The PDK used here is ASAP7 with modified .lib files: the timing, capacitance and power values were changed, while the .lef, .gds and wire RC files are unchanged. All results below are for the modified .lib, and differ from what the original PDK gives.

### src/rtl/uart_loopback_core.sv
// uart_loopback_core: autonomous 8N1 UART transmitter (incrementing byte
// pattern) plus an independent receiver, intended for link bring-up with
// Tx wired back to Rx.
// Optional build macro PARITY_EN: adds an even-parity bit between data
// bit 7 and the stop bit on both halves; a parity mismatch blocks the
// rx_data update.
module uart_loopback_core #(
  parameter int unsigned CLKS_PER_BIT = 5208,
  parameter int unsigned GAP_BITS     = 2
) (
  input  logic       clk,
  input  logic       rxrst,
  input  logic       txrst,
  input  logic       Rx,
  output logic       Tx,
  output logic [7:0] tx_data,
  output logic [7:0] rx_data
);

  localparam int unsigned GAP_CLKS = GAP_BITS * CLKS_PER_BIT;
  localparam int unsigned CNT_W    = $clog2(GAP_CLKS + 1);

  localparam logic [CNT_W-1:0] BIT_END  = CNT_W'(CLKS_PER_BIT - 1);
  localparam logic [CNT_W-1:0] HALF_END = CNT_W'(CLKS_PER_BIT / 2 - 1);
  localparam logic [CNT_W-1:0] GAP_END  = CNT_W'(GAP_CLKS - 1);
  localparam logic [2:0]       LAST_BIT = 3'd7;

  typedef enum logic [2:0] {
    TX_IDLE,
    TX_START,
    TX_DATA,
    TX_PARITY,
    TX_STOP,
    TX_GAP
  } tx_state_t;

  typedef enum logic [2:0] {
    RX_IDLE,
    RX_START,
    RX_DATA,
    RX_PARITY,
    RX_STOP
  } rx_state_t;

  tx_state_t        tx_state;
  logic [CNT_W-1:0] tx_cnt;
  logic [2:0]       tx_idx;

  rx_state_t        rx_state;
  logic [CNT_W-1:0] rx_cnt;
  logic [2:0]       rx_idx;
  logic [7:0]       rx_shift;
  logic             rx_s1;
  logic             rx_s2;
  logic             rx_prev;
`ifdef PARITY_EN
  logic             rx_par_err;
`endif

  // Transmitter FSM: frame sequencing, serial output and pattern counter
  always_ff @(posedge clk) begin
    if (txrst) begin
      tx_state <= TX_IDLE;
      tx_cnt   <= '0;
      tx_idx   <= '0;
      Tx       <= 1'b1;
      tx_data  <= 8'h00;
    end else begin
      case (tx_state)
        TX_IDLE: begin
          tx_state <= TX_START;
          tx_cnt   <= '0;
          Tx       <= 1'b0;
        end
        TX_START: begin
          if (tx_cnt == BIT_END) begin
            tx_cnt   <= '0;
            tx_idx   <= '0;
            tx_state <= TX_DATA;
            Tx       <= tx_data[0];
          end else begin
            tx_cnt <= tx_cnt + CNT_W'(1);
          end
        end
        TX_DATA: begin
          if (tx_cnt == BIT_END) begin
            tx_cnt <= '0;
            if (tx_idx == LAST_BIT) begin
`ifdef PARITY_EN
              tx_state <= TX_PARITY;
              Tx       <= ^tx_data;
`else
              tx_state <= TX_STOP;
              Tx       <= 1'b1;
`endif
            end else begin
              tx_idx <= tx_idx + 3'd1;
              Tx     <= tx_data[tx_idx + 3'd1];
            end
          end else begin
            tx_cnt <= tx_cnt + CNT_W'(1);
          end
        end
        TX_PARITY: begin
          if (tx_cnt == BIT_END) begin
            tx_cnt   <= '0;
            tx_state <= TX_STOP;
            Tx       <= 1'b1;
          end else begin
            tx_cnt <= tx_cnt + CNT_W'(1);
          end
        end
        TX_STOP: begin
          if (tx_cnt == BIT_END) begin
            tx_cnt   <= '0;
            tx_state <= TX_GAP;
            tx_data  <= tx_data + 8'd1;
          end else begin
            tx_cnt <= tx_cnt + CNT_W'(1);
          end
        end
        TX_GAP: begin
          if (tx_cnt == GAP_END) begin
            tx_cnt   <= '0;
            tx_state <= TX_START;
            Tx       <= 1'b0;
          end else begin
            tx_cnt <= tx_cnt + CNT_W'(1);
          end
        end
        default: begin
          tx_state <= TX_IDLE;
          tx_cnt   <= '0;
          Tx       <= 1'b1;
        end
      endcase
    end
  end

  // Receiver: Rx synchronizer, mid-bit sampling FSM and byte capture
  always_ff @(posedge clk) begin
    if (rxrst) begin
      rx_s1      <= 1'b1;
      rx_s2      <= 1'b1;
      rx_prev    <= 1'b1;
      rx_state   <= RX_IDLE;
      rx_cnt     <= '0;
      rx_idx     <= '0;
      rx_shift   <= 8'h00;
      rx_data    <= 8'h00;
`ifdef PARITY_EN
      rx_par_err <= 1'b0;
`endif
    end else begin
      rx_s1   <= Rx;
      rx_s2   <= rx_s1;
      rx_prev <= rx_s2;
      case (rx_state)
        RX_IDLE: begin
          rx_cnt <= '0;
          // a start needs the line seen high first, so a low stop bit
          // cannot retrigger a frame on its own
          if (rx_prev && !rx_s2) begin
            rx_state <= RX_START;
          end
        end
        RX_START: begin
          if (rx_cnt == HALF_END) begin
            rx_cnt <= '0;
            if (rx_s2) begin
              rx_state <= RX_IDLE;
            end else begin
              rx_idx   <= '0;
              rx_state <= RX_DATA;
            end
          end else begin
            rx_cnt <= rx_cnt + CNT_W'(1);
          end
        end
        RX_DATA: begin
          if (rx_cnt == BIT_END) begin
            rx_cnt   <= '0;
            rx_shift <= {rx_s2, rx_shift[7:1]};
            if (rx_idx == LAST_BIT) begin
`ifdef PARITY_EN
              rx_state <= RX_PARITY;
`else
              rx_state <= RX_STOP;
`endif
            end else begin
              rx_idx <= rx_idx + 3'd1;
            end
          end else begin
            rx_cnt <= rx_cnt + CNT_W'(1);
          end
        end
`ifdef PARITY_EN
        RX_PARITY: begin
          if (rx_cnt == BIT_END) begin
            rx_cnt     <= '0;
            rx_par_err <= (^rx_shift) ^ rx_s2;
            rx_state   <= RX_STOP;
          end else begin
            rx_cnt <= rx_cnt + CNT_W'(1);
          end
        end
`endif
        RX_STOP: begin
          if (rx_cnt == BIT_END) begin
            rx_cnt   <= '0;
            rx_state <= RX_IDLE;
`ifdef PARITY_EN
            if (rx_s2 && !rx_par_err) begin
              rx_data <= rx_shift;
            end
`else
            if (rx_s2) begin
              rx_data <= rx_shift;
            end
`endif
          end else begin
            rx_cnt <= rx_cnt + CNT_W'(1);
          end
        end
        default: begin
          rx_state <= RX_IDLE;
          rx_cnt   <= '0;
        end
      endcase
    end
  end

endmodule

### config.mk
export PLATFORM = asap7
export DESIGN_NAME = uart_loopback_core
export DESIGN_NICKNAME = d
export VERILOG_FILES = /design/src/rtl/uart_loopback_core.sv
export SDC_FILE = /design/constraint.sdc
export NUM_CORES = 1
export LEC_CHECK = 0
export BUFFER_PORTS_ARGS = -buffer_cell BUFx4_ASAP7_75t_R
export CORE_UTILIZATION = 62
export CORNER = TC
export DETAILED_ROUTE_END_ITERATION = 12
export GPL_TIMING_DRIVEN = 1
export MAX_ROUTING_LAYER = M5
export PLACE_DENSITY_LB_ADDON = 0.3
export SETUP_SLACK_MARGIN = 50.0
export SKIP_LAST_GASP = 1
export SYNTH_ARGS = -nofsm -noshare
export SYNTH_HDL_FRONTEND = slang
export SYNTH_SLANG_ARGS = --single-unit
export TC_NLDM_LIB_FILES = /design/modified/asap7sc7p5t_AO_RVT_TT_nldm_211120.lib /design/modified/asap7sc7p5t_INVBUF_RVT_TT_nldm_220122.lib /design/modified/asap7sc7p5t_OA_RVT_TT_nldm_211120.lib /design/modified/asap7sc7p5t_SIMPLE_RVT_TT_nldm_211120.lib /design/modified/asap7sc7p5t_SEQ_RVT_TT_nldm_220123.lib
### constraint.sdc
# times in ps, capacitances in fF
create_clock -name clk -period 690 [get_ports clk]
set_input_delay 103.5 -clock clk [delete_from_list [all_inputs] [get_ports clk]]
set_output_delay 103.5 -clock clk [all_outputs]
set_load 5 [all_outputs]
### asap7_excerpts/config.mk
# From asap7/config.mk (excerpt)
# A value set with ?= is a default, which the design's own settings replace.
export DONT_USE_CELLS          = *x1p*_ASAP7* *xp*_ASAP7*
export DONT_USE_CELLS          += SDF* ICG*
export MIN_ROUTING_LAYER       ?= M2
export MIN_CLK_ROUTING_LAYER   ?= M4
export MAX_ROUTING_LAYER       ?= M7
### asap7_excerpts/tech.lef
# From asap7/lef/asap7_tech_1x_201209.lef (excerpt)
LAYER M1
  TYPE ROUTING ;
  DIRECTION VERTICAL ;
  PITCH 0.036 ;
  WIDTH 0.018 ;
END M1
LAYER M2
  TYPE ROUTING ;
  DIRECTION HORIZONTAL ;
  WIDTH 0.018 ;
  PITCH 0.045 0.036 ;
END M2
LAYER M3
  TYPE ROUTING ;
  DIRECTION VERTICAL ;
  PITCH 0.036 ;
  WIDTH 0.018 ;
END M3
LAYER M4
  TYPE ROUTING ;
  DIRECTION HORIZONTAL ;
  PITCH 0.048 ;
  WIDTH 0.024 ;
END M4
LAYER M5
  TYPE ROUTING ;
  DIRECTION VERTICAL ;
  PITCH 0.048 ;
  WIDTH 0.024 ;
END M5
LAYER M6
  TYPE ROUTING ;
  DIRECTION HORIZONTAL ;
  PITCH 0.064 ;
  WIDTH 0.032 ;
END M6
LAYER M7
  TYPE ROUTING ;
  DIRECTION VERTICAL ;
  PITCH 0.064 ;
  WIDTH 0.032 ;
  TYPE ROUTING ;
  DIRECTION VERTICAL ;
END M7
# From asap7/lef/asap7sc7p5t_28_R_1x_220121a.lef (excerpt)
SITE asap7sc7p5t
  CLASS CORE ;
  SIZE 0.054 BY 0.270 ;
END asap7sc7p5t
### asap7_excerpts/setRC.tcl
# From asap7/setRC.tcl (excerpt)
# kohm/um and fF/um, for estimates until the routed wires are extracted.
set_layer_rc -layer M2 -resistance 4.62311E-02 -capacitance 1.84542E-01
set_layer_rc -layer M3 -resistance 3.63251E-02 -capacitance 1.53955E-01
set_layer_rc -layer M4 -resistance 2.03083E-02 -capacitance 1.89434E-01
set_layer_rc -layer M5 -resistance 1.93005E-02 -capacitance 1.71593E-01
set_layer_rc -layer M6 -resistance 1.18619E-02 -capacitance 1.76146E-01
set_layer_rc -layer M7 -resistance 1.25311E-02 -capacitance 1.47030E-01
set_wire_rc -signal -resistance 3.23151E-02 -capacitance 1.73323E-01
set_wire_rc -clock -resistance 5.13971E-02 -capacitance 1.44549E-01
### asap7_excerpts/modified/cells.lib
/* modified .lib (not the original values) */
/* An excerpt, not the whole library; the values are the modified ones that the flow read. It holds,
   for a selection of cell families, the type with the most total area after synthesis of the first
   run. It also covers part of the worst setup path after layout of the first run. Some of that
   path's arcs have their delay table, with only the index points near the path's slews and loads.
   Where several tables fit an arc's edges, the slowest sets its delay; tables that set no delay on
   this path are left out. The other tables are samples, cut to their first index points. All files
   have the units and conditions of the first. Everything else is left out. */
/* /design/modified/asap7sc7p5t_AO_RVT_TT_nldm_211120.lib (modified) */
library (asap7sc7p5t_AO_RVT_TT_nldm_211120) {
  delay_model : table_lookup;
  capacitive_load_unit (1,ff);
  leakage_power_unit : "1pW";
  time_unit : "1ps";
  voltage_unit : "1V";
  input_threshold_pct_fall : 50;
  input_threshold_pct_rise : 50;
  nom_voltage : 0.7;
  output_threshold_pct_fall : 50;
  output_threshold_pct_rise : 50;
  slew_lower_threshold_pct_fall : 10;
  slew_lower_threshold_pct_rise : 10;
  slew_upper_threshold_pct_fall : 90;
  slew_upper_threshold_pct_rise : 90;
  lu_table_template (delay_template_7x7_x1) {
    variable_1 : input_net_transition;
    variable_2 : total_output_net_capacitance;
  }
  cell (AO21x1_ASAP7_75t_R) {
    area : 0.08748;
    leakage_power () {
      value : 76.4398;
    }
    pin (Y) {
      direction : output;
      function : "(A1 * A2) + (B)";
      max_capacitance : 46.08;
      timing () {
        related_pin : "A1";
        timing_sense : positive_unate;
        timing_type : combinational;
        cell_rise (delay_template_7x7_x1) {
          index_1 ("5, 10, 20");
          index_2 ("0.72, 1.44, 2.88");
          values ( \
            "16.1554, 19.3262, 25.0881", \
            "17.2288, 20.3982, 26.1547", \
            "19.2007, 22.3734, 28.1416" \
          );
        }
      }
    }
    pin (A1) {
      direction : input;
      capacitance : 0.43926;
    }
    pin (A2) {
      direction : input;
      capacitance : 0.450316;
    }
    pin (B) {
      direction : input;
      capacitance : 0.450882;
    }
  }
}
/* /design/modified/asap7sc7p5t_INVBUF_RVT_TT_nldm_220122.lib (modified) */
library (asap7sc7p5t_INVBUF_RVT_TT_nldm_211120) {
  lu_table_template (delay_template_7x7_x1) {
    variable_1 : input_net_transition;
    variable_2 : total_output_net_capacitance;
  }
  cell (BUFx2_ASAP7_75t_R) {
    area : 0.0729;
    leakage_power () {
      value : 85.9484;
    }
    pin (Y) {
      direction : output;
      function : "A";
      max_capacitance : 92.16;
      timing () {
        related_pin : "A";
        timing_sense : positive_unate;
        timing_type : combinational;
        cell_rise (delay_template_7x7_x1) {
          index_1 ("5, 10, 20");
          index_2 ("1.44, 2.88, 5.76");
          values ( \
            "20.2241, 24.1837, 31.319", \
            "22.3471, 26.2235, 33.4895", \
            "26.2051, 30.1077, 37.2114" \
          );
        }
      }
    }
    pin (A) {
      direction : input;
      capacitance : 0.390024;
    }
  }
  cell (INVx1_ASAP7_75t_R) {
    area : 0.04374;
    leakage_power () {
      value : 37.8575;
    }
    pin (Y) {
      direction : output;
      function : "!A";
      max_capacitance : 46.08;
      timing () {
        related_pin : "A";
        timing_sense : negative_unate;
        timing_type : combinational;
        cell_rise (delay_template_7x7_x1) {
          index_1 ("5, 10, 20");
          index_2 ("0.72, 1.44");
          values ( \
            "7.39065, 10.5301", \
            "9.30832, 12.429", \
            "12.4047, 16.3374" \
          );
        }
      }
    }
    pin (A) {
      direction : input;
      capacitance : 0.588932;
    }
  }
}
/* /design/modified/asap7sc7p5t_OA_RVT_TT_nldm_211120.lib (modified) */
library (asap7sc7p5t_OA_RVT_TT_nldm_211120) {
  lu_table_template (delay_template_7x7_x1) {
    variable_1 : input_net_transition;
    variable_2 : total_output_net_capacitance;
  }
  cell (OA211x2_ASAP7_75t_R) {
    area : 0.11664;
    leakage_power () {
      value : 71.3007;
    }
    pin (Y) {
      direction : output;
      function : "(A1 * B * C) + (A2 * B * C)";
      max_capacitance : 92.16;
      timing () {
        related_pin : "B";
        timing_sense : positive_unate;
        timing_type : combinational;
        when : "(A1 * !A2 * C)";
        cell_rise (delay_template_7x7_x1) {
          index_1 ("40, 80, 160");
          index_2 ("1.44, 2.88, 5.76");
          values ( \
            "51.5018, 57.4348, 67.5891", \
            "61.2125, 67.4463, 77.7462", \
            "74.8084, 81.323, 91.829" \
          );
        }
      }
    }
    pin (A1) {
      direction : input;
      capacitance : 0.429521;
    }
    pin (A2) {
      direction : input;
      capacitance : 0.454879;
    }
    pin (B) {
      direction : input;
      capacitance : 0.346555;
    }
    pin (C) {
      direction : input;
      capacitance : 0.35592;
    }
  }
}
/* /design/modified/asap7sc7p5t_SIMPLE_RVT_TT_nldm_211120.lib (modified) */
library (asap7sc7p5t_SIMPLE_RVT_TT_nldm_211120) {
  lu_table_template (delay_template_7x7_x1) {
    variable_1 : input_net_transition;
    variable_2 : total_output_net_capacitance;
  }
  power_lut_template (power_template_7x7_x1) {
    variable_1 : input_transition_time;
    variable_2 : total_output_net_capacitance;
  }
  cell (AND3x1_ASAP7_75t_R) {
    area : 0.08748;
    leakage_power () {
      value : 85.646;
    }
    pin (Y) {
      direction : output;
      function : "(A * B * C)";
      max_capacitance : 46.08;
      timing () {
        related_pin : "A";
        timing_sense : positive_unate;
        timing_type : combinational;
        cell_rise (delay_template_7x7_x1) {
          index_1 ("5, 10, 20");
          index_2 ("0.72, 1.44");
          values ( \
            "19.0558, 22.3465", \
            "20.1831, 23.515", \
            "22.6766, 25.9127" \
          );
        }
      }
      internal_power () {
        related_pin : "C";
        rise_power (power_template_7x7_x1) {
          index_1 ("5, 10");
          index_2 ("0.72, 1.44, 2.88");
          values ( \
            "0.110572, 0.115396, 0.12058", \
            "0.106936, 0.111538, 0.116754" \
          );
        }
      }
    }
    pin (A) {
      direction : input;
      capacitance : 0.460009;
    }
    pin (B) {
      direction : input;
      capacitance : 0.431352;
    }
    pin (C) {
      direction : input;
      capacitance : 0.430786;
    }
  }
  cell (NAND2x1_ASAP7_75t_R) {
    area : 0.08748;
    leakage_power () {
      value : 87.5861;
    }
    pin (Y) {
      direction : output;
      function : "(!A) + (!B)";
      max_capacitance : 46.08;
      timing () {
        related_pin : "B";
        timing_sense : negative_unate;
        timing_type : combinational;
        cell_rise (delay_template_7x7_x1) {
          index_1 ("40, 80, 160");
          index_2 ("0.72, 1.44, 2.88");
          values ( \
            "26.8416, 33.9936, 45.1282", \
            "36.4706, 46.3517, 61.4359", \
            "50.5793, 63.86, 84.5938" \
          );
        }
      }
      internal_power () {
        related_pin : "B";
        rise_power (power_template_7x7_x1) {
          index_1 ("5, 10");
          index_2 ("0.72, 1.44");
          values ( \
            "0.207468, 0.215721", \
            "0.199306, 0.205772" \
          );
        }
      }
    }
    pin (A) {
      direction : input;
      capacitance : 1.00999;
    }
    pin (B) {
      direction : input;
      capacitance : 1.01014;
    }
  }
  cell (NOR2x1_ASAP7_75t_R) {
    area : 0.08748;
    leakage_power () {
      value : 67.2915;
    }
    pin (Y) {
      direction : output;
      function : "(!A * !B)";
      max_capacitance : 46.08;
      timing () {
        related_pin : "A";
        timing_sense : negative_unate;
        timing_type : combinational;
        cell_rise (delay_template_7x7_x1) {
          index_1 ("5, 10, 20");
          index_2 ("0.72, 1.44, 2.88");
          values ( \
            "10.0658, 13.1087, 19.1032", \
            "11.6966, 14.7635, 20.7891", \
            "14.2857, 17.6984, 23.7564" \
          );
        }
      }
    }
    pin (A) {
      direction : input;
      capacitance : 0.871183;
    }
    pin (B) {
      direction : input;
      capacitance : 0.884947;
    }
  }
  cell (OR3x1_ASAP7_75t_R) {
    area : 0.08748;
    leakage_power () {
      value : 71.1263;
    }
    pin (Y) {
      direction : output;
      function : "(A) + (B) + (C)";
      max_capacitance : 46.08;
    }
    pin (A) {
      direction : input;
      capacitance : 0.508698;
    }
    pin (B) {
      direction : input;
      capacitance : 0.475633;
    }
    pin (C) {
      direction : input;
      capacitance : 0.475879;
    }
  }
  cell (OR5x1_ASAP7_75t_R) {
    area : 0.11664;
    pin (Y) {
      direction : output;
      function : "(A) + (B) + (C) + (D) + (E)";
      max_capacitance : 46.08;
      timing () {
        related_pin : "E";
        timing_sense : positive_unate;
        timing_type : combinational;
        cell_fall (delay_template_7x7_x1) {
          index_1 ("20, 40, 80");
          index_2 ("1.44, 2.88, 5.76, 11.52, 23.04");
          values ( \
            "49.235, 56.0053, 67.0345, 86.1286, 121.632", \
            "52.2522, 59.013, 70.0407, 89.1275, 124.644", \
            "56.8383, 63.6934, 74.8226, 93.9877, 129.439" \
          );
        }
      }
    }
    pin (A) {
      direction : input;
      capacitance : 0.444328;
    }
    pin (B) {
      direction : input;
      capacitance : 0.403914;
    }
    pin (C) {
      direction : input;
      capacitance : 0.402485;
    }
    pin (D) {
      direction : input;
      capacitance : 0.403027;
    }
    pin (E) {
      direction : input;
      capacitance : 0.435112;
    }
  }
  cell (XNOR2x2_ASAP7_75t_R) {
    area : 0.16038;
    leakage_power () {
      value : 182.133;
    }
    pin (Y) {
      direction : output;
      function : "(A * B) + (!A * !B)";
      max_capacitance : 92.16;
      timing () {
        related_pin : "A";
        timing_sense : positive_unate;
        timing_type : combinational;
        when : "B";
        cell_rise (delay_template_7x7_x1) {
          index_1 ("5, 10, 20");
          index_2 ("1.44, 2.88");
          values ( \
            "33.7396, 39.4337", \
            "35.5185, 41.2118", \
            "38.9823, 44.6567" \
          );
        }
      }
    }
    pin (A) {
      direction : input;
      capacitance : 0.710038;
    }
    pin (B) {
      direction : input;
      capacitance : 0.686454;
    }
  }
}
/* /design/modified/asap7sc7p5t_SEQ_RVT_TT_nldm_220123.lib (modified) */
library (asap7sc7p5t_SEQ_RVT_TT_nldm_220123) {
  lu_table_template (delay_template_7x7) {
    variable_1 : input_net_transition;
    variable_2 : total_output_net_capacitance;
  }
  power_lut_template (passive_power_template_7x1) {
    variable_1 : input_transition_time;
  }
  cell (DFFHQNx1_ASAP7_75t_R) {
    area : 0.2916;
    leakage_power () {
      value : 98.7869;
    }
    pin (QN) {
      direction : output;
      function : "IQN";
      max_capacitance : 46.08;
      timing () {
        related_pin : "CLK";
        timing_sense : non_unate;
        timing_type : rising_edge;
        cell_fall (delay_template_7x7) {
          index_1 ("20, 40");
          index_2 ("1.44, 2.88, 5.76, 11.52");
          values ( \
            "63.4289, 72.9079, 87.0779, 110.6", \
            "69.8465, 79.3236, 93.496, 117.036" \
          );
        }
      }
    }
    pin (CLK) {
      direction : input;
      capacitance : 0.379789;
      internal_power () {
        when : "(!D * !QN)";
        fall_power (passive_power_template_7x1) {
          index_1 ("5, 10, 20");
          values ( \
            "0.4935, 0.490548, 0.485475" \
          );
        }
      }
    }
    pin (D) {
      direction : input;
      capacitance : 0.447058;
    }
    ff (IQN,IQNN) {
      clocked_on : "CLK";
      next_state : "!D";
    }
  }
}
(results with the modified .lib)
## The excerpt's cells in the synthesized netlist of the first run

Cells by type:

| library cell | number | area of all instances (µm²) |
|---|---|---|
| DFFHQNx1 | 68 | 19.829 |
| NAND2x1 | 44 | 3.849 |
| AND3x1 | 33 | 2.887 |
| OA211x2 | 23 | 2.683 |
| INVx1 | 53 | 2.318 |
| BUFx2 | 28 | 2.041 |
| OR3x1 | 22 | 1.925 |
| XNOR2x2 | 11 | 1.764 |
| NOR2x1 | 15 | 1.312 |
| OR5x1 | 10 | 1.166 |
| AO21x1 | 7 | 0.612 |
| other types (19) | 95 | 10.658 |
| total | 409 | 51.045 |

## Worst setup path after layout of the first run, arc by arc

With extracted wires. A load is pins plus wire; the timer also models wire resistance, so a delay can differ from the table's value at that load.

| start of the path | value |
|---|---|
| path type | flip-flop to flip-flop |
| clock arrival at the launching flip-flop | 67.8 ps |

Arc by arc:

| library cell | arc | transitions | wire delay to the input (ps) | input slew (ps) | load capacitance (fF) | cell delay (ps) | arrival at the output (ps) |
|---|---|---|---|---|---|---|---|
| DFFHQNx1 | CLK->QN | rise->fall | 0.0 | 33.7 | 4.16 | 83.5 | 151.3 |
| OR3x1 | A->Y | fall->fall | 0.2 | 51.0 | 2.78 | 43.3 | 194.8 |
| OR5x1 | E->Y | fall->fall | 0.1 | 25.0 | 2.55 | 55.1 | 250.0 |
| OR2x2 | A->Y | fall->fall | 0.2 | 28.0 | 4.62 | 33.2 | 283.4 |
| OR5x1 | E->Y | fall->fall | 0.5 | 21.7 | 13.51 | 90.8 | 374.7 |
| NAND2x1 | B->Y | fall->rise | 2.9 | 100.7 | 0.56 | 37.8 | 415.4 |
| OA211x2 | B->Y | rise->rise | 0.1 | 40.1 | 0.51 | 47.7 | 463.2 |

| at the end point | value |
|---|---|
| arrival | 463.2 ps |
| required time | 742.8 ps |
| slack | 279.6 ps |

(results with the modified .lib)
==> summary.md, run 1 <==
| Metric | Value |
|---|---|
| Cells after Synth | `409` |
| Post-layout minimum cycle time | `410.4 ps` |
| Startpoint Class | `register` |
| Status | `complete, no violations` |
| Total die area | `122.6 µm²` |
| WP data required | `743 ps` |
| # diodes | `0` |
| Worst-path maximum fanout | `16` |
| CTS Buffer Depth | `2` |
| Largest net degree at the start of global routing | `22` |
| First drt pass iteration count | `4` |
| DR vias | `3,215` |
| Vias/cell | `6.826` |
| Mapped Nets | `413` |
| Top cells by area, synth | `DFFHQNx1 39%, NAND2x1 7.5%, AND3x1 5.7%, OA211x2 5.3%, INVx1 4.5%` |
| Post-Route Setup TNS | `0 ps` |
| Core area | `80.35 µm²` |
| Initial DRC count | `116` |
| Post-layout instance area | `53.38 µm²` |
| Total Routing Usage GR | `9.718%` |
| First-pass GRT wire length | `1238 µm` |
| Leak Pwr | `31.73 nW` |
| Wire per inst | `1.533 µm` |
| Largest area contributor in the netlist | `DFFHQNx1` |
| CTS tree | `built` |
| Total setup buffers inserted after CTS | `0` |
| Fmax | `2436 MHz` |
| HPWL Detailed | `513.8 µm` |
| Crit path from | `rx_cnt[0]$_SDFF_PP0_` |
| Final wirelength | `722 µm` |
| Min-Delay Path Class | `in -> reg` |
| Initial Util | `63.53%` |
| IO Pins | `21` |
| Max Transition Viols Final | `0` |
| Max rail drop VDD | `1416 µV` |
| Routed Antenna Nets | `0` |
| Setup violators final | `0` |
| FP Rows | `33` |
| Synth warn | `1` |
| Hold Buf Count CTS | `0` |
| Root Buffer | `BUFx2` |
| Top FF cell, synth | `DFFHQNx1` |
| #FFs+latches synth | `68` |
| Critical path endpoint category | `register` |
| Hold Vio Cnt, Final | `0` |
| DRC Markers | `0` |
| Fin nets | `404` |
| Post-Place Cells | `455` |
| Area grow syn2layout | `4.569%` |
| Fill cell count | `425` |
| CTS buffer count | `9` |
| Synthesized area | `51.05 µm²` |
| H-tree Lvls | `3` |
| Clock transition at path regs | `38 ps` |
| R2r setup slk | `280 ps` |
| Asr flop ratio synth | `0%` |
| Syn Area/Cell | `0.1248 µm²` |
| RSZ-0062 raised after global routing | `false` |
| Maxcap violations | `0` |
| Seq/Total Area, Yosys | `38.85%` |
| Reg2reg start | `rx_cnt[0]$_SDFF_PP0_` |
| Cell variety after synth | `30` |
| CP Class | `reg -> reg` |
| Layout Cells excl Fill | `471` |
| Worst-margin pin slew | `120.6 ps` |
| Share of cells above drive strength 1 | `28.64%` |
| Cell count of the worst reg-to-reg path | `6` |
| Critical Path AT | `463 ps` |
| Final core occ | `66.43%` |
| Die height | `11.07 µm` |
| Clk Latency, worst-skew pair | `70 ps` |
| Number of global-route vias before repair | `2,997` |
| Slew margin rel. | `62.31%` |
| Post-CTS Resized | `0` |
| Final clock skew | `7.180 ps` |
| Remaining Overflow, GRT | `0` |
| Clk sinks | `68` |
| Worst setup endpoint | `rx_data[4]$_SDFFE_PP0P_` |
| Pwr Density | `4076 nW/µm²` |
| Synth top area share | `38.85%` |
| Final hold slack | `47.54 ps` |
| Final Cycle Share | `59.48%` |
| Die Wd | `11.07 µm` |
| Dpl cell area | `51.45 µm²` |
| Gpl congestion | `0.5770` |
| Reg2reg end | `rx_data[4]$_SDFFE_PP0P_` |
| Port bufs | `20` |
==> logic make-up (layout without fill, tap and decap cells) <==
| group | count (synthesis) | after routing | synth area share (%) |
|---|---|---|---|
| simple gates | 172 | 172 | 31.02 |
| buf+inv | 93 | 89 | 11.51 |
| flops | 68 | 68 | 38.85 |
| compound gates | 61 | 61 | 13.91 |
| xor+xnor | 15 | 15 | 4.713 |
==> state kept, by name, indices dropped and copies added (netlist names) <==
name,cells
rx_prev,1
tx_idx,3
tx_data,8
rx_idx,3
tx_state,3
rx_state,3
rx_s1,1
rx_cnt,14
Tx,1
rx_data,8
rx_s2,1
tx_cnt,14
rx_shift,8
==> cell type report <==
cell class              count  area (µm²)  area share, %
clock buffers              12       1.648          3.087
well taps                  66       1.925          3.606
flip-flops and latches     68       19.83          37.15
multi-input cells         248       25.34          47.47
repair buffers             20       2.041          3.824
clock inverters             4      0.2770         0.5190
inverters                  53       2.318          4.343
==> cell usage in the layout, fill, tap and decap left out, drive strengths merged <==
cell type and n:
XNOR2 11, AO21 7, OR2 10, AND3 33
AOI211 2, OR4 11, AO221 1, BUF 32
OR5 10, NOR3 2, XOR2 4, AND4 4
OA21 12, OA211 23, AND2 18, NAND2 44
AO22 1, OR3 22, AO32 2, OAI21 7
NOR2 15, OA31 2, AOI21 4, DFFHQN 68
INV 57, NAND3 1, AND5 2
==> stage by stage <==
| step | setup WS, ps | power, mW |
|---|---|---|
| final | 279.6 | 0.2176 |
| after global routing | 260.0 | 0.2229 |
| after CTS | 279.2 | 0.2182 |
| after detailed placement | 281.8 | 0.1365 |
| after global placement | 292.9 | 0.1364 |
| after floorplan | 292.7 | 0.1367 |
==> worst min-delay path by stage <==
stage	from	endpoint	cells past startpoint
2_1_floorplan	rx_s1$_SDFF_PP1_	rx_s2$_SDFF_PP1_	1
3_3_place_gp	rx_s1$_SDFF_PP1_	rx_s2$_SDFF_PP1_	1
3_5_place_dp	rx_s1$_SDFF_PP1_	rx_s2$_SDFF_PP1_	1
4_1_cts	rxrst	rx_idx[1]$_SDFFE_PP0P_	2
5_1_grt	rxrst	rx_idx[1]$_SDFFE_PP0P_	2
6_report	rxrst	rx_idx[1]$_SDFFE_PP0P_	2
==> routing by layer <==
metal	routed length [µm]	track usage [%]
M2	308	16.75
M3	346	14.97
M4	50	2.070
M5	16	2.526
M6	0	-
M7	0	-
==> cell usage after synthesis (11+ instances only) <==
| master | instances |
|---|---|
| NAND2x1 | 44 |
| OA21x2 | 12 |
| OA211x2 | 23 |
| INVx1 | 53 |
| XNOR2x2 | 11 |
| AND3x1 | 33 |
| DFFHQNx1 | 68 |
| OR4x1 | 11 |
| NOR2x1 | 15 |
| AND2x2 | 18 |
| BUFx2 | 28 |
| OR3x1 | 22 |
==> where the power goes <==
part           total [mW]  internal (mW)  leakage, nW  switching (mW)
combinational      0.0239         0.0138         23.7          0.0101
clock              0.0855         0.0488         1.58          0.0367
sequential          0.108          0.103         6.41         0.00468
==> worst max-delay path: stages, from the launching register on <==
cell,delay (ps)
DFFHQNx1,84
OR3x1,43
OR5x1,55
OR2x2,33
OR5x1,91
NAND2x1,38
OA211x2,48
No activity file was read; power rests on OpenSTA's default activity.
==> run 2: changes to the inputs <==
--- a/config.mk
+++ b/config.mk
@@ -6,7 +6,7 @@
 export NUM_CORES = 1
 export LEC_CHECK = 0
 export BUFFER_PORTS_ARGS = -buffer_cell BUFx4_ASAP7_75t_R
-export CORE_UTILIZATION = 62
+export CORE_UTILIZATION = 61
 export CORNER = TC
 export DETAILED_ROUTE_END_ITERATION = 12
 export GPL_TIMING_DRIVEN = 1
==> constraint.sdc (replaced) <==
# times in ps, capacitances in fF
create_clock -name clk -period 425 [get_ports clk]
set_input_delay 63.75 -clock clk [delete_from_list [all_inputs] [get_ports clk]]
set_output_delay 63.75 -clock clk [all_outputs]
set_load 5 [all_outputs]
(results with the modified .lib)
==> summary.md, run 2 (synthesis results as in run 1) <==
| Metric | Value |
|---|---|
| CP Class | `reg -> reg` |
| First drt pass iteration count | `5` |
| Crit-path cells | `BUFx6f, OR5x1, OR4x1, OR3x1, OR3x1, XNOR2x2, AND2x2` |
| Worst-path maximum fanout | `5` |
| Area grow syn2layout | `6.626%` |
| Number of global-route vias before repair | `2,971` |
| WL M2 | `335 µm` |
| Root Buffer | `BUFx2` |
| Power, Total | `311.0 µW` |
| Vias/cell | `6.842` |
| Post-Place Cells | `457` |
| Slowest-stage cell, CP | `DFFHQNx1` |
| Post-layout instance area | `54.43 µm²` |
| M3 wire len | `369 µm` |
| DRC Markers | `0` |
| Fmax | `2722 MHz` |
| Initial Util | `63.15%` |
| Layout Cells excl Fill | `482` |
| WP data required | `485 ps` |
| Setup violators final | `0` |
| Total Routing Usage GR | `9.875%` |
| Final wirelength | `757 µm` |
| Clock transition at path regs | `34 ps` |
| FP Rows | `33` |
| First-pass GRT wire length | `1255 µm` |
| CTS Buffer Depth | `2` |
| Most common cell after layout, fill and taps aside | `DFFHQNx1` |
| Share of cells above drive strength 1 | `31.01%` |
| Maxcap violations | `0` |
| Routed Antenna Nets | `0` |
| Top flop regs | `rx_cnt: 14 flops, tx_cnt: 14 flops` |
| Die height | `11.15 µm` |
| Leak Pwr | `33.79 nW` |
| R2r setup slk | `58 ps` |
| Startpoint Class | `register` |
| Reg2reg start | `rx_cnt[1]$_SDFF_PP0_` |
| Gpl congestion | `0.5550` |
| Max rail drop VDD | `1644 µV` |
| Cell count of the worst reg-to-reg path | `7` |
| Final clock skew | `6.545 ps` |
| Most frequent cells in the layout | `68 x DFFHQNx1, 53 x INVx1, 42 x NAND2x1, 33 x AND3x1, 23 x OA211x2` |
| HPWL Detailed | `520.1 µm` |
| M4 routed WL | `35 µm` |
| Slew margin rel. | `61.18%` |
| Remaining Overflow, GRT | `0` |
| Min-Delay Path Class | `in -> reg` |
| Dpl cell area | `51.86 µm²` |
| Max Transition Viols Final | `0` |
| Post-Route Setup TNS | `0 ps` |
| CP most frequent cell | `OR3x1` |
| Hold Buf Count CTS | `0` |
| H-tree Lvls | `3` |
| Critical Path AT | `427 ps` |
| Crit path from | `rx_cnt[1]$_SDFF_PP0_` |
| Wire per inst | `1.571 µm` |
| RSZ-0062 raised after global routing | `true` |
| Slowest stage delay, CP | `80 ps` |
| Die Wd | `11.15 µm` |
| Reg2reg end | `rx_cnt[12]$_SDFF_PP0_` |
| Worst-margin pin slew | `124.2 ps` |
| Clk Latency, worst-skew pair | `69 ps` |
| Total die area | `124.3 µm²` |
| Critical path endpoint category | `register` |
| Fin nets | `415` |
| Core area | `80.83 µm²` |
| # diodes | `0` |
| Hold_sp | `rxrst` |
| Port bufs | `20` |
| Final Cycle Share | `86.44%` |
| DR vias | `3,298` |
| Initial DRC count | `97` |
| Highest metal used | `M5` |
| Post-layout minimum cycle time | `367.4 ps` |
| Largest net degree at the start of global routing | `22` |
| Final core occ | `67.33%` |
| CTS buffer count | `9` |
| CTS tree | `built` |
| Worst setup endpoint | `rx_cnt[12]$_SDFF_PP0_` |
| Clk sinks | `68` |
| Hold Vio Cnt, Final | `0` |
| Status | `complete, no violations` |
| Pwr Density | `5714 nW/µm²` |
| IO Pins | `21` |
## run 2: stage by stage
stage	hold slack [ps]	setup slack [ps]
after floorplan	56.71	41.36
after global placement	56.94	34.39
after detailed placement	59.46	21.99
after CTS	10.02	50.50
after global routing	4.441	46.47
final	10.92	57.61
## run 2: layout make-up
type,count,area [µm²]
fill,424,26.40
clock buffer,14,1.064
tap,66,1.925
inverter,53,2.318
clock inverter,2,0.1166
multi-input combinational,249,25.68
timing repair buffer,30,3.499
sequential,68,19.83
## run 2: worst min path at each step
| stage | to | slack (ps) | cells past startpoint |
|---|---|---|---|
| finish | rx_idx[1]$_SDFFE_PP0P_ | 11 | 2 |
| floorplan | rx_s2$_SDFF_PP1_ | 57 | 1 |
| global route | rx_idx[1]$_SDFFE_PP0P_ | 4 | 2 |
| CTS | rx_idx[1]$_SDFFE_PP0P_ | 10 | 2 |
| global placement | rx_s2$_SDFF_PP1_ | 57 | 1 |
| detailed placement | rx_s2$_SDFF_PP1_ | 59 | 1 |
## run 2: worst max-delay path, delay by kind of cell (launching register included)
kind / cells / cell delay, ps
simple gates: 5 / 198
flops: 1 / 80
xor+xnor: 1 / 48
buf+inv: 1 / 32
## run 2: where the power goes
part / total [mW] / internal (mW) / switching [mW]
combinational: 0.0458 / 0.0261 / 0.0197
clock: 0.0905 / 0.0376 / 0.0529
sequential: 0.175 / 0.168 / 0.00661
## run 2: repair_timing
| action | in CTS | in global routing |
|---|---|---|
| pin swaps | 1 | 2 |
| setup endpoints to repair | 8 | 8 |
| setup buffers | 1 | 7 |
| gates cloned | 1 | 0 |
| resized for setup | 1 | 1 |
## run 2: metal layers
layer / GRT usage (%) / vias to the layer above
M5: 2.510 / 0
M1: - / 1364
M2: 17.62 / 1774
M6: - / 0
M4: 1.731 / 25
M3: 15.03 / 135
M7: - / -
==> run 3: changes to the inputs <==
--- a/config.mk
+++ b/config.mk
@@ -5,10 +5,13 @@
 export SDC_FILE = /design/constraint.sdc
 export NUM_CORES = 1
 export LEC_CHECK = 0
-export BUFFER_PORTS_ARGS = -buffer_cell BUFx4_ASAP7_75t_R
-export CORE_UTILIZATION = 61
+export CELL_PAD_IN_SITES_DETAIL_PLACEMENT = 1
+export CELL_PAD_IN_SITES_GLOBAL_PLACEMENT = 2
+export CORE_ASPECT_RATIO = 0.9
+export CORE_UTILIZATION = 42
 export CORNER = TC
 export DETAILED_ROUTE_END_ITERATION = 12
+export DONT_BUFFER_PORTS = 1
 export GPL_TIMING_DRIVEN = 1
 export MAX_ROUTING_LAYER = M5
 export PLACE_DENSITY_LB_ADDON = 0.3
(results with the modified .lib)
==> summary.md, run 3 (synthesis results as in run 1) <==
| Metric | Value |
|---|---|
| Combinational share of power | `12.9%` |
| Largest net degree at the start of global routing | `22` |
| Multi-input gate area | `25.53 µm²` |
| WL M2 | `363 µm` |
| Status | `complete, no violations` |
| Initial Util | `43.05%` |
| Crit-path cells | `NAND2x2, XNOR2x2, AO21x1, OA211x2, OA211x2, OA21x2` |
| Pwr Density | `6267 nW/µm²` |
| WP data required | `495 ps` |
| Worst Path Buf+Inv | `0` |
| Total Routing Usage GR | `8.445%` |
| Top flop regs | `rx_cnt: 14 flops, tx_cnt: 14 flops` |
| Critical path endpoint category | `register` |
| Total die area | `169.7 µm²` |
| Sw frac | `24.34%` |
| Fill cell count | `754` |
| Post-Place Cells | `447` |
| RSZ-0062 raised after global routing | `true` |
| Core area | `118.6 µm²` |
| M4 routed WL | `57 µm` |
| First drt pass iteration count | `2` |
| Worst-path maximum fanout | `5` |
| Most common cell after layout, fill and taps aside | `DFFHQNx1` |
| Leak Pwr | `30.10 nW` |
| FP Rows | `38` |
| Fmax | `2760 MHz` |
| Psw | `79.70 µW` |
| CP Class | `reg -> reg` |
| HPWL Detailed | `576.3 µm` |
| Post-Route Setup TNS | `0 ps` |
| Final wirelength | `821 µm` |
| Root Buffer | `BUFx4` |
| Highest metal used | `M5` |
| Slew margin rel. | `60.71%` |
| Final hold slack | `6.556 ps` |
| Seq pwr share | `53.6%` |
| Clk sinks | `68` |
| CTS tree | `built` |
| CTS buffer count | `9` |
| Layout Cells excl Fill | `468` |
| Post-layout minimum cycle time | `362.3 ps` |
| First-pass GRT wire length | `1375 µm` |
| M3 wire len | `382 µm` |
| Max Transition Viols Final | `0` |
| Startpoint Class | `register` |
| Share of cells above drive strength 1 | `27.30%` |
| Area grow syn2layout | `2.370%` |
| Internal Power | `247.7 µW` |
| Vias/cell | `6.549` |
| Clock transition at path regs | `23 ps` |
| Power, Total | `327.5 µW` |
| Slowest-stage cell, CP | `DFFHQNx1` |
| Setup violators final | `0` |
| Port bufs | `0` |
| Die height | `12.46 µm` |
| Final core occ | `44.07%` |
| # diodes | `0` |
| Fin nets | `392` |
| Most frequent cells in the layout | `68 x DFFHQNx1, 53 x INVx1, 41 x NAND2x1, 33 x AND3x1, 23 x OA211x2` |
| Initial DRC count | `75` |
| CP most frequent cell | `OA211x2` |
| IO Pins | `21` |
| Slowest stage delay, CP | `80 ps` |
| Power share of the clock group | `33.5%` |
| Clk Latency, worst-skew pair | `71 ps` |
| DRC Markers | `0` |
| H-tree Lvls | `3` |
| Die Wd | `13.62 µm` |
| Routed Antenna Nets | `0` |
| Max rail drop VDD | `1388 µV` |
| Gpl congestion | `0.5458` |
| Critical path's top delay family | `compound AO/OA/AOI/OAI gates` |
| CTS Buffer Depth | `2` |
| Hold Vio Cnt, Final | `0` |
| DR vias | `3,065` |
| Worst-margin pin slew | `125.7 ps` |
| Final clock skew | `3.729 ps` |
| Remaining Overflow, GRT | `0` |
| Critical Path AT | `432 ps` |
| FF+latch area | `19.83 µm²` |
| Final Cycle Share | `85.25%` |
| Number of global-route vias before repair | `3,010` |
| Maxcap violations | `0` |
| Wire per inst | `1.754 µm` |
| Min-Delay Path Class | `in -> reg` |
[run 3: layout make-up]
cell class	count	share of cell area, %
Sequential cell	68	37.95
Tap cell	76	4.241
Inverter	53	4.436
Clock inverter	2	0.2232
Clock buffer	13	2.483
Multi-Input combinational cell	248	48.86
Timing Repair Buffer	8	1.814
[run 3: final timing paths]
| kind | from | end | slack (ps) | cells past startpoint |
|---|---|---|---|---|
| hold reg to reg | rx_s1$_SDFF_PP1_ | rx_s2$_SDFF_PP1_ | 57 | 1 |
| setup / recovery | tx_state[1]$_SDFFE_PP0P_ | tx_state[0]$_SDFFE_PP0P_ | 63 | 6 |
| hold / removal | txrst | tx_data[1]$_SDFFE_PP0P_ | 7 | 2 |
| setup reg to reg | tx_state[1]$_SDFFE_PP0P_ | tx_state[0]$_SDFFE_PP0P_ | 63 | 6 |
[run 3: power by group through the flow]
stage / clock network, mW / registers (mW) / logic (mW)
floorplan: 0 / 0.178 / 0.0440
global placement: 0 / 0.182 / 0.0389
detailed placement: 0 / 0.183 / 0.0390
CTS: 0.113 / 0.176 / 0.0401
global route: 0.119 / 0.176 / 0.0445
finish: 0.110 / 0.176 / 0.0423
[run 3: per-layer routing]
layer / vias to the layer above / track usage, %
M1: 1313 / -
M2: 1660 / 14.04
M3: 73 / 12.47
M4: 19 / 3.345
M5: 0 / 1.935
M6: 0 / -
M7: - / -
[run 3: per-stage QoR]
step           cell area, µm²  worst slack [ps]
2_1_floorplan           51.16             41.36
3_3_place_gp            50.11             31.52
3_5_place_dp            50.11             22.32
4_1_cts                 52.05             59.54
5_1_grt                 52.25             49.67
6_report                52.25             62.68
[run 3: timing repair]
item,4_1_cts,5_1_grt
hold endpoints to repair,8,0
gates resized for setup,1,1
hold buffers,3,0
endpoints found under the setup margin,8,5
setup buffers,2,1
pin swaps,1,1
